[src/rtl/mem_readout_sched_pkg.sv]
// ============================================================================
// mem_readout_sched_pkg : port/select constants, port-to-select code table and
//                         readout FSM state type, shared with the stream mux.
// Revision: 1.0
// ============================================================================
`default_nettype none

package mem_readout_sched_pkg;

    localparam int NPORTS = 12;
    localparam int CNT_W  = 6;

    localparam logic [3:0] SEL_HEADER = 4'b1111;
    localparam logic [3:0] SEL_IDLE   = 4'b0000;

    typedef enum logic [1:0] {
        ST_IDLE   = 2'd0,
        ST_HEADER = 2'd1,
        ST_READ   = 2'd2
    } state_t;

    // Codes 1010 and 1110 are skipped so ports 09..11 land on 1011..1101.
    function automatic logic [3:0] sel_code(input logic [3:0] port);
        sel_code = (port < 4'd9) ? (port + 4'd1) : (port + 4'd2);
    endfunction

endpackage

`default_nettype wire

[src/rtl/mem_readout_sched_prio.sv]
// ============================================================================
// prio_enc12 : combinational 12-input priority encoder, lowest index wins.
// Revision: 1.0
// ============================================================================
`default_nettype none

module prio_enc12 (
    input  logic [11:0] req_i,
    output logic [3:0]  idx_o,
    output logic        valid_o
);

    always_comb begin
        idx_o   = 4'd0;
        valid_o = 1'b0;
        for (int i = 11; i >= 0; i--) begin
            if (req_i[i]) begin
                idx_o   = 4'(i);
                valid_o = 1'b1;
            end
        end
    end

endmodule

`default_nettype wire

[src/rtl/mem_readout_sched.sv]
// ============================================================================
// mem_readout_sched : per-BX readout scheduler for the 12-port stream mux;
//                     header slot, then gap-free reads under a word budget.
// Revision: 1.0
// ============================================================================
`default_nettype none

module mem_readout_sched
    import mem_readout_sched_pkg::*;
#(
    parameter int RD_LAT      = 1,
    parameter int WORD_BUDGET = 100
) (
    input  logic                    clk,
    input  logic                    reset,
    input  logic                    start,
    input  logic [2:0]              rd_bx,
    input  logic [NPORTS*CNT_W-1:0] nentries,
    output logic [NPORTS-1:0]       rd_en,
    output logic [3+CNT_W-1:0]      rd_add,
    output logic [3:0]              sel_out,
    output logic [2:0]              bx_out,
    output logic                    busy,
    output logic                    done,
    output logic                    truncated
);

    localparam int              WC_W   = $clog2(WORD_BUDGET + 1);
    localparam logic [WC_W-1:0] BUDGET = WC_W'(WORD_BUDGET);

    state_t                         state_q, state_d;
    logic [NPORTS-1:0][CNT_W-1:0]   rem_q, rem_d;
    logic [NPORTS-1:0][CNT_W-1:0]   idx_q, idx_d;
    logic [2:0]                     bx_q, bx_d;
    logic [WC_W-1:0]                wcnt_q, wcnt_d;
    logic                           done_q, done_d;
    logic                           trunc_q, trunc_d;
    logic [RD_LAT-1:0][6:0]         pipe_q;

    logic [NPORTS-1:0]              req, last, grant;
    logic [3:0]                     enc_idx;
    logic                           enc_valid;
    logic [CNT_W-1:0]               idx_mux;
    logic [3:0]                     sel_pre;
    logic [2:0]                     bx_pre;

    always_comb begin
        for (int i = 0; i < NPORTS; i++) begin
            req[i]  = (rem_q[i] != '0);
            last[i] = (rem_q[i] == CNT_W'(1));
        end
    end

    prio_enc12 u_prio (
        .req_i   (req),
        .idx_o   (enc_idx),
        .valid_o (enc_valid)
    );

    assign grant = enc_valid ? (NPORTS'(1) << enc_idx) : '0;

    always_comb begin
        state_d = state_q;
        rem_d   = rem_q;
        idx_d   = idx_q;
        bx_d    = bx_q;
        wcnt_d  = wcnt_q;
        done_d  = 1'b0;
        trunc_d = 1'b0;
        rd_en   = '0;
        rd_add  = '0;
        sel_pre = SEL_IDLE;
        bx_pre  = '0;
        idx_mux = '0;
        for (int i = 0; i < NPORTS; i++) begin
            if (grant[i]) idx_mux = idx_q[i];
        end

        unique case (state_q)
            ST_IDLE: ;
            ST_HEADER: begin
                sel_pre = SEL_HEADER;
                bx_pre  = bx_q;
                wcnt_d  = WC_W'(1);
                if (req == '0) begin
                    state_d = ST_IDLE;
                    done_d  = 1'b1;
                end else if (wcnt_d >= BUDGET) begin
                    state_d = ST_IDLE;
                    done_d  = 1'b1;
                    trunc_d = 1'b1;
                end else begin
                    state_d = ST_READ;
                end
            end
            ST_READ: begin
                if (enc_valid) begin
                    rd_en   = grant;
                    rd_add  = {bx_q, idx_mux};
                    sel_pre = sel_code(enc_idx);
                    bx_pre  = bx_q;
                    wcnt_d  = wcnt_q + WC_W'(1);
                    for (int i = 0; i < NPORTS; i++) begin
                        if (grant[i]) begin
                            rem_d[i] = rem_q[i] - CNT_W'(1);
                            idx_d[i] = idx_q[i] + CNT_W'(1);
                        end
                    end
                end
                // Finish decision is taken on the issuing cycle so done lands right after it.
                if ((req & ~(grant & last)) == '0) begin
                    state_d = ST_IDLE;
                    done_d  = 1'b1;
                end else if (wcnt_d >= BUDGET) begin
                    state_d = ST_IDLE;
                    done_d  = 1'b1;
                    trunc_d = 1'b1;
                end
            end
            default: state_d = ST_IDLE;
        endcase

        if (start) begin
            state_d = ST_HEADER;
            rem_d   = nentries;
            idx_d   = '0;
            bx_d    = rd_bx;
            wcnt_d  = '0;
            done_d  = 1'b0;
            trunc_d = 1'b0;
            rd_en   = '0;
            rd_add  = '0;
            sel_pre = SEL_IDLE;
            bx_pre  = '0;
        end
    end

    always_ff @(posedge clk) begin
        if (reset) begin
            state_q <= ST_IDLE;
            rem_q   <= '0;
            idx_q   <= '0;
            bx_q    <= '0;
            wcnt_q  <= '0;
            done_q  <= 1'b0;
            trunc_q <= 1'b0;
            pipe_q  <= '0;
        end else begin
            state_q <= state_d;
            rem_q   <= rem_d;
            idx_q   <= idx_d;
            bx_q    <= bx_d;
            wcnt_q  <= wcnt_d;
            done_q  <= done_d;
            trunc_q <= trunc_d;
            pipe_q[0] <= {sel_pre, bx_pre};
            for (int i = 1; i < RD_LAT; i++) begin
                pipe_q[i] <= pipe_q[i-1];
            end
        end
    end

    assign sel_out   = pipe_q[RD_LAT-1][6:3];
    assign bx_out    = pipe_q[RD_LAT-1][2:0];
    assign busy      = (state_q != ST_IDLE);
    assign done      = done_q;
    assign truncated = trunc_q;

endmodule

`default_nettype wire
[config.mk]
export PLATFORM = asap7
export DESIGN_NAME = mem_readout_sched
export DESIGN_NICKNAME = d
export VERILOG_FILES = /design/src/rtl/mem_readout_sched_pkg.sv /design/src/rtl/mem_readout_sched_prio.sv /design/src/rtl/mem_readout_sched.sv
export SDC_FILE = /design/constraint.sdc
export NUM_CORES = 1
export LEC_CHECK = 0
export BUFFER_PORTS_ARGS = -buffer_cell BUFx2_ASAP7_75t_R
export CORE_MARGIN = 1
export CORE_UTILIZATION = 50
export CORNER = BC
export DETAILED_ROUTE_END_ITERATION = 12
export GPL_TIMING_DRIVEN = 0
export PLACE_DENSITY = 0.79
export SYNTH_ARGS = -nofsm -noshare
export SYNTH_HDL_FRONTEND = slang
export SYNTH_HIERARCHICAL = 1
export SYNTH_MINIMUM_KEEP_SIZE = 0
export SYNTH_SLANG_ARGS = --single-unit
[constraint.sdc]
# times in ps, capacitances in fF
create_clock -name clk -period 400 [get_ports clk]
set_clock_uncertainty 20 [all_clocks]
set_input_delay 100 -clock clk [delete_from_list [all_inputs] [get_ports clk]]
set_output_delay 100 -clock clk [all_outputs]
set_load 5 [all_outputs]
* Word-level counts from Yosys, hierarchy flattened
Cells that the tools add are included.
** Operators by class
- Reduce and logical (&&, ||, !) cells :: 59
- Multiplexer cells :: 75
- Bitwise operators :: 5
- Eq/ne operators :: 17
- Add/subtract/negate cells :: 27
- $lt $le $gt $ge :: 2
- Shift operators :: 1
** Operator list (count)
- 72-bit two-way mux :: 3
- 6-bit two-way mux :: 24
- 6-bit by 1-bit adder with 6-bit output (second input constant) :: 12
- 6-bit by 1-bit == test with 1-bit output (second input constant) :: 12
- 3-bit AND reduction :: 24
- 6-bit nonzero test :: 12
- 6-bit by 1-bit subtractor with 6-bit output (second input constant) :: 12
- 4-bit two-way mux :: 14
- 12-bit two-way mux :: 4
- 2-bit nonzero test :: 16
- 9-bit two-way mux :: 3
- 12-bit AND :: 2
- 12-bit logical NOT :: 2
- 1-bit two-way mux :: 16
- 7-bit two-way mux :: 2
- 7-bit case mux with 2 select lines :: 1
- 12-bit NOT :: 1
- 1-bit by 4-bit left shift with 12-bit output (first input constant) :: 1
- 4-bit case mux with 2 select lines :: 1
- 7-bit by 1-bit adder with 7-bit output (second input constant) :: 1
- 7-bit >= comparator (second input constant) :: 1
- 2-bit two-way mux :: 3
- 2-bit case mux with 3 select lines :: 1
- 3-bit case mux with 2 select lines :: 1
- other kinds (15) :: 17
** Storage, ports and cells
- Output and inout bits :: 31
- Flip-flop bits (word level) :: 165
- Word-level logic and storage cells :: 217

* Longest topological paths before layout
Gate-level depths: netlist of run 1.
- Word-level depth :: 30
- Mapped depth :: 15

* By module
The synthesis of run 1 kept the hierarchy.
** Modules (own cells, without submodules)
- mem_readout_sched :: area each 135.827 um^2, seq. area each 48.114 um^2, instances 1, cells each 1033
- prio_enc12 :: area each 2.187 um^2, seq. area each 0.000 um^2, instances 1, cells each 26

* Worst setup path before layout of run 1
Ideal clock, no wire load.
- Path kind :: register to output
- From :: reg rem_q[30] (netlist name)
- To :: out rd_add[0]
- Path buffers :: 1
- Slack :: -55.0 ps
- Data required time :: 280.0 ps
- Stages on the path, launching flop included :: 15
- Data arrival time :: 335.0 ps
- Path through :: DFFHQNx1 > AND4x1 > AND3x1 > INVx1 > OR2x2 > OR3x1 > INVx1 > AND3x2 > INVx1 > BUFx2 > OR4x1 > AO21x1 > OA211x2 > OA211x2 > AOI21x1
** On the way
- Cells in the longest elaborated chain, start to end :: 24
- Elaborated cells on any way between the ends :: 30
- Classes of those cells :: shift (1); mux (28); reduce/logical (1)
** RTL lines
- from (decl) :: RTL line mem_readout_sched.sv:32 : logic [NPORTS-1:0][CNT_W-1:0] rem_q, rem_d;
- from (signal assigned) :: RTL line mem_readout_sched.sv:150 : rem_q <= rem_d;
- 6-bit nonzero test * :: RTL line mem_readout_sched.sv:49 : req[i] = (rem_q[i] != '0);
- named net req[5] :: RTL line mem_readout_sched.sv:40 : logic [NPORTS-1:0] req, last, grant;
- 4-bit two-way mux * (6 in series) :: RTL line mem_readout_sched_prio.sv:17 : if (req_i[i]) begin
- named net enc_idx[3] :: RTL line mem_readout_sched.sv:41 : logic [3:0] enc_idx;
- 1-bit by 4-bit left shift with 12-bit output * :: RTL line mem_readout_sched.sv:60 : assign grant = enc_valid ? (NPORTS'(1) << enc_idx) : '0;
- 12-bit two-way mux * :: RTL line mem_readout_sched.sv:60
- 6-bit two-way mux (11 in series) :: RTL line mem_readout_sched.sv:76 : if (grant[i]) idx_mux = idx_q[i];
- 6-bit two-way mux * :: RTL line mem_readout_sched.sv:76
- 9-bit two-way mux * :: RTL line mem_readout_sched.sv:97 : if (enc_valid) begin
- 9-bit two-way mux * :: RTL line mem_readout_sched.sv:79 : unique case (state_q)
- 9-bit two-way mux * :: RTL line mem_readout_sched.sv:123 : if (start) begin
- to (decl) :: RTL line mem_readout_sched.sv:20 : output logic [3+CNT_W-1:0] rd_add,
The timed path passes the listed nets; every way through them passes the cells marked *.

* Worst setup path in the final report of run 1
- From :: reg rem_q[14] (netlist name)
- To :: out rd_add[0]
** On the way
- Cells in the longest elaborated chain, start to end :: 21
- Elaborated cells on any way between the ends :: 24
- Classes of those cells :: shift (1); mux (22); reduce/logical (1)
** RTL lines (RTL line)
- 6-bit nonzero test * :: mem_readout_sched.sv:49
- named net req[2] :: mem_readout_sched.sv:40
- 4-bit two-way mux * (3 in series) :: mem_readout_sched_prio.sv:17
- named net enc_idx[0] :: mem_readout_sched.sv:41
- 1-bit by 4-bit left shift with 12-bit output * :: mem_readout_sched.sv:60
- 12-bit two-way mux * :: mem_readout_sched.sv:60
- 6-bit two-way mux (11 in series) :: mem_readout_sched.sv:76
- 6-bit two-way mux * :: mem_readout_sched.sv:76
- 9-bit two-way mux * :: mem_readout_sched.sv:97
- 9-bit two-way mux * :: mem_readout_sched.sv:79
- 9-bit two-way mux * :: mem_readout_sched.sv:123
Marks and branches as above.

==> results of run 1 <==
==> logic make-up after synthesis <==
kind of cell | synth area share, %
buffers and inverters | 5.40
AOI/OAI and AO/OA | 18.2
and+or+nand+nor | 31.4
xor gates and xnor gates | 10.1
DFF | 34.9
==> Yosys cell counts, types with 3 or more instances <==
master	instances	area, sq um
AO32x1	6	0.700
OA21x2	38	3.88
AND3x2	3	0.306
AOI21x1	14	1.63
AND4x1	46	4.69
OR3x1	47	4.11
AND5x1	19	2.22
AND3x1	97	8.49
AOI211x1	10	1.75
OAI21x1	15	1.75
XOR2x2	45	7.22
NOR2x1	34	2.97
OR5x1	14	1.63
INVx2	3	0.175
AND2x2	97	8.49
OA222x2	5	0.875
OR2x2	23	2.01
OAI22x1	3	0.437
AO21x1	56	4.90
INVx1	57	2.49
OA211x2	30	3.50
BUFx6f	3	0.437
XNOR2x2	42	6.74
AO221x1	7	1.02
NAND2x1	64	5.60
OA22x2	10	1.46
OR4x1	17	1.74
DFFHQNx1	165	48.1
AO22x1	21	2.76
BUFx3	5	0.437
BUFx2	51	3.72
==> registers in the layout, indices dropped and copies added (netlist names) <==
register   flops
truncated      1
rem_q         72
done           1
wcnt_q         7
bx_q           3
pipe_q         7
state_q        2
idx_q         72
==> worst reg2reg max path: cells and delay by family (launching register included) <==
kind	cells	stage delay [ps]
flip-flops	1	44
AND/OR/NAND/NOR	7	167
AO/OA/AOI/OAI	4	66
buffers and inverters	6	89
==> per-stage QoR <==
stage | setup WS, ps | instance area, sq um | std cells
after floorplan | -43.1 | 139 | 1059
after global placement | -83.9 | 150 | 1288
after detailed placement | -82.4 | 150 | 1288
after CTS | -126 | 165 | 1376
after global routing | -139 | 169 | 1408
final | -131 | 169 | 1408
==> final cells by class <==
class | instances | area, sq um
Buffer | 58 | 5.63
Sequential cell | 165 | 48.1
Timing Repair Buffer | 197 | 17.7
Inverter | 61 | 3.03
Clock buffer | 18 | 3.60
Fill cell | 1297 | 104
Multi-Input combinational cell | 773 | 84.1
Clock inverter | 14 | 3.13
Tap cell | 122 | 3.56
==> per-layer routing <==
metal,vias to the layer above,share of wire (%),global-route usage (%)
M7,-,0,0
M6,0,0.054,0
M5,5,2.4,2.39
M4,102,15,3.40
M3,988,47,24.2
M2,6143,36,31.0
M1,4212,-,-
==> power by group through the flow <==
stage / Combinational, mW / Sequential (mW) / Clock, mW
after floorplan: 0.187 / 0.681 / 0
after global placement: 0.233 / 0.683 / 0
after detailed placement: 0.234 / 0.684 / 0
after CTS: 0.269 / 0.660 / 0.614
after global routing: 0.292 / 0.660 / 0.634
final: 0.285 / 0.660 / 0.617
==> timing repair <==
item / in CTS / in global routing
pin swaps: 35 / 28
gates resized for setup: 101 / 26
setup buffers: 57 / 35
endpoints found under the setup margin: 28 / 31
==> worst max-delay path by stage <==
| stage | startpoint | to | slack, ps |
|---|---|---|---|
| 5_1_grt | rem_q[41] | rd_add[0] | -139 |
| 3_3_place_gp | rem_q[30] | rd_add[0] | -84 |
| 6_report | rem_q[14] | rd_add[0] | -131 |
| 3_5_place_dp | rem_q[30] | rd_add[0] | -82 |
| 2_1_floorplan | rem_q[30] | rd_add[0] | -43 |
| 4_1_cts | rem_q[70] | rd_add[2] | -126 |
==> metrics.txt, run 1 <==
status=finished with violations; failing checks=negative setup slack; Critical-path top delay cell=DFFHQNx1; largest net degree at the start of global routing=20; Layout Utilization=61.9%; vias per inst=8.13; I/O Buffers=107; ys async rst share=0%; commonest cells after routing, fill and taps aside=DFFHQNx1 (163), BUFx2 (128), AND2x2 (97); die height=between 15 and 20 um; Mean Syn Cell Area=0.130 sq um; switching share of power=30.8%; Worst R2R End=done; gpl congestion=between 0.6 and 0.7; count of cell types in the netlist=41; RSZ-0062 raised after global routing=true; count of state elements after synthesis=165; commonest non-fill, non-tap cell in the layout=DFFHQNx1; die area=346 sq um; Max-Slew Margin vs Limit=79.7%; endpoint type of the worst setup path=output pin; Initial Util=50.5%; synthesized instance count=roughly 1100; Psw=0.480 mW; # IOs=109; synthesized cell area=138 sq um; TritonCTS buffer count=17; Power Density=9240 nW/um^2; Synth Flop Type=DFFHQNx1; Max IR drop VDD=~6700 uV; CTS Root Cell=BUFx4; reg-to-reg slack, setup=between 2 and 2.5 ps; Pre-antenna DRT Iters=4; number of DRC markers in iteration 0=slightly below 300; routed wire length=3670 um; critical-path maximum fanout=10; GRT overflow=0; detailed-route via count=roughly 11000; Max Slew Vio Count=0; Post-CTS Hold Buffers=0; max-cap viol count=0; reg2reg path depth=17; sequential area share after synthesis=34.9%; nets=1351; CTS H-tree lvls=4; P_leak=122 nW; Core ar.=273 sq um; Worst Min Path Start=bx_q[2]; Std-Cell Rows=61; setup TNS=-1942 ps; WP buf/inv=6; min-delay worst type=reg -> reg; critical path's top delay family=compound AO/OA/AOI/OAI gates; Antenna diodes=0; Final Hold Viols=0; GR Util All Layers=12.5%; layout cell share with drive strength beyond 1=49.5%; DRC errors left=0; antenna-violating nets left=0; DR WL M3=~1700 um; slowest cell delay on critical path=~40 ps; Data required, critical path=between 200 and 300 ps; Pint=1.08 mW; wl on M2=1320 um; insertion delay to the later sink of the worst-skew pair=~67 ps; critical register-to-register path startpoint=rem_q[58]; Routed WL per cell=2.61 um; hold depth=1; syn nets=between 1000 and 1500; Final WS setup=-131 ps; clock buffer depth=2; first-pass GRT wire length=5400 um; crit path kind=reg -> out; vias in the first global route=9987; hold path endpoint=pipe_q[2]; power share of the combinational group=a little under a fifth; final setup fails=21; synthesis-to-layout area growth=22.4%; WP data arrival=411 ps; minimum clock period=roughly 530 ps; fin crit share=133%; sequential power share=between 40% and 50%; CTS tree=built; max frequency=1.88 GHz; startpoint types=flop; CP Cell Sequence=AND4x1 > AND3x1 > INVx2 > INVx1 > AO21x1 > AO32x2 > BUFx6f > INVx2 > BUFx4f > OR5x1 > AO21x1 > OA211x2 > OA211x2 > AOI21x1 > BUFx3; total power=1.56 mW; dpl hpwl=2620 um; Die Wd=18.6 um; Ys Warns=33; CTS Sinks=165; CTS clock-pin slew for the worst setup and hold paths=15 ps; Critical Path Stages=15; Clock power frac=39.5%; worst hold slack=22.9 ps; M4 routed wirelength=545 um; Least-Margin Pin Slew=64.8 ps
Note: power is estimated with default switching activity, not from simulation.
==> inputs of run 2 (changes only) <==
--- a/config.mk
+++ b/config.mk
@@ -11,7 +11,7 @@
 export CORNER = BC
 export DETAILED_ROUTE_END_ITERATION = 12
 export GPL_TIMING_DRIVEN = 0
-export PLACE_DENSITY = 0.79
+export PLACE_DENSITY = 0.76
 export SYNTH_ARGS = -nofsm -noshare
 export SYNTH_HDL_FRONTEND = slang
 export SYNTH_HIERARCHICAL = 1
==> constraint.sdc (replaced) <==
# times in ps, capacitances in fF
create_clock -name clk -period 517 [get_ports clk]
set_clock_uncertainty 20 [all_clocks]
set_input_delay 129.25 -clock clk [delete_from_list [all_inputs] [get_ports clk]]
set_output_delay 129.25 -clock clk [all_outputs]
set_load 5 [all_outputs]
==> metrics.txt, run 2 (same netlist as run 1, synthesis figures left out) <==
routed wire length=3600 um; dpl hpwl=between 2000 and 3000 um; CTS H-tree lvls=4; endpoint type of the worst setup path=output pin; detailed-route via count=11300; die height=18.6 um; Least-Margin Pin Slew=62.9 ps; minimum clock period=around 550 ps; commonest non-fill, non-tap cell in the layout=DFFHQNx1; min-delay worst type=reg -> reg; fin crit share=107%; RSZ-0062 raised after global routing=true; Max IR drop VDD=a little under 4000 uV; Std-Cell Rows=61; Max-Slew Margin vs Limit=80.3%; commonest cells after routing, fill and taps aside=DFFHQNx1 (163), BUFx2 (140), AND2x2 (97); insertion delay to the later sink of the worst-skew pair=67 ps; Power Density=7310 nW/um^2; WP data arrival=403 ps; Pre-antenna DRT Iters=6; max-cap viol count=0; clock buffer depth=2; dpl ws=-5.97 ps; Routed WL per cell=2.59 um; layout cell share with drive strength beyond 1=47.4%; Final Hold Viols=0; first-pass GRT wire length=5300 um; GRT overflow=0; GR Util All Layers=12.2%; crit path kind=reg -> out; Data required, critical path=368 ps; number of DRC markers in iteration 0=between 200 and 300; failing checks=negative setup slack; TritonCTS buffer count=17; Die Wd=18.6 um; nets=1334; DRC errors left=0; CTS tree=built; final setup fails=7; largest net degree at the start of global routing=20; antenna-violating nets left=0; # IOs=109; vias per inst=around 8.1; Post-CTS Hold Buffers=0; synthesis-to-layout area growth=19.7%; wl on M2=1310 um; max frequency=between 1.5 and 2 GHz; setup TNS=-191 ps; P_leak=roughly 110 nW; Max Slew Vio Count=0; gpl congestion=0.618; M4 routed wirelength=524 um; die area=approximately 350 sq um; CTS Sinks=around 170; Antenna diodes=0; CTS Root Cell=BUFx4; reg-to-reg slack, setup=107 ps; Initial Util=50.5%; Core ar.=roughly 270 sq um; status=finished with violations; DR WL M3=between 1500 and 2000 um; top flop regs=idx_q: 72 flops, rem_q: 72 flops; CTS clock-pin slew for the worst setup and hold paths=15 ps; I/O Buffers=107; startpoint types=flop; critical-path maximum fanout=10; vias in the first global route=9955; Final WS setup=-34.8 ps
[run 2: power breakdown]
part	switching, mW	internal [mW]
sequential	0.0142	0.496
combinational	0.106	0.114
clock	0.250	0.229
total	0.370	0.838
[run 2: path summary, 6_finish.rpt]
| path | from | endpoint | depth (start not counted) |
|---|---|---|---|
| max | rem_q[33] | rd_add[1] | 14 |
| min | bx_q[0] | pipe_q[0] | 1 |
| max reg2reg | rem_q[65] | idx_q[10] | 16 |
| min reg2reg | bx_q[0] | pipe_q[0] | 1 |
[run 2: final cells by class]
cell class	instances	area, sq um
sequential	165	48.1
tap	122	3.56
inverter	61	2.93
clock inverter	14	3.67
timing repair buffer	179	14.6
multi-input combinational	773	83.3
fill	1336	108
buffer	59	5.47
clock buffer	18	3.60
[run 2: timing repair]
item,in CTS,in global routing
resized for setup,60,18
setup endpoints to repair,20,16
setup buffers,55,16
pin swaps,27,16
gates cloned,1,0
[run 2: critical path, stage by stage (launching register included)]
cell      delay (ps)
DFFHQNx1          42
AND4x1            28
AND3x4            24
INVx3              7
OR2x2             17
OR3x1             24
OR3x1             23
BUFx4f            18
INVx2             17
OR3x1             23
OAI22x1           12
OA33x2            28
OR4x1             26
OA211x2           28
BUFx6f            15
[run 2: layer usage]
layer	share of wire [%]	global-route usage [%]	vias to the layer above
M4	15	4.04	107
M6	0.083	0	0
M2	36	29.3	6001
M3	47	24.3	962
M1	-	-	4178
M5	2.3	2.06	2
M7	0	0	-
[run 2: through the flow]
stage	util (%)	power (mW)	std cells	instance area, sq um	hold WS, ps
final	60.5	1.21	1391	165	19.4
after global routing	60.5	1.23	1391	165	21.7
after CTS	59.9	1.20	1376	163	20.6
after detailed placement	54.7	0.709	1288	149	23.0
after global placement	54.7	0.708	1288	149	21.9
after floorplan	-	0.669	1059	138	20.3
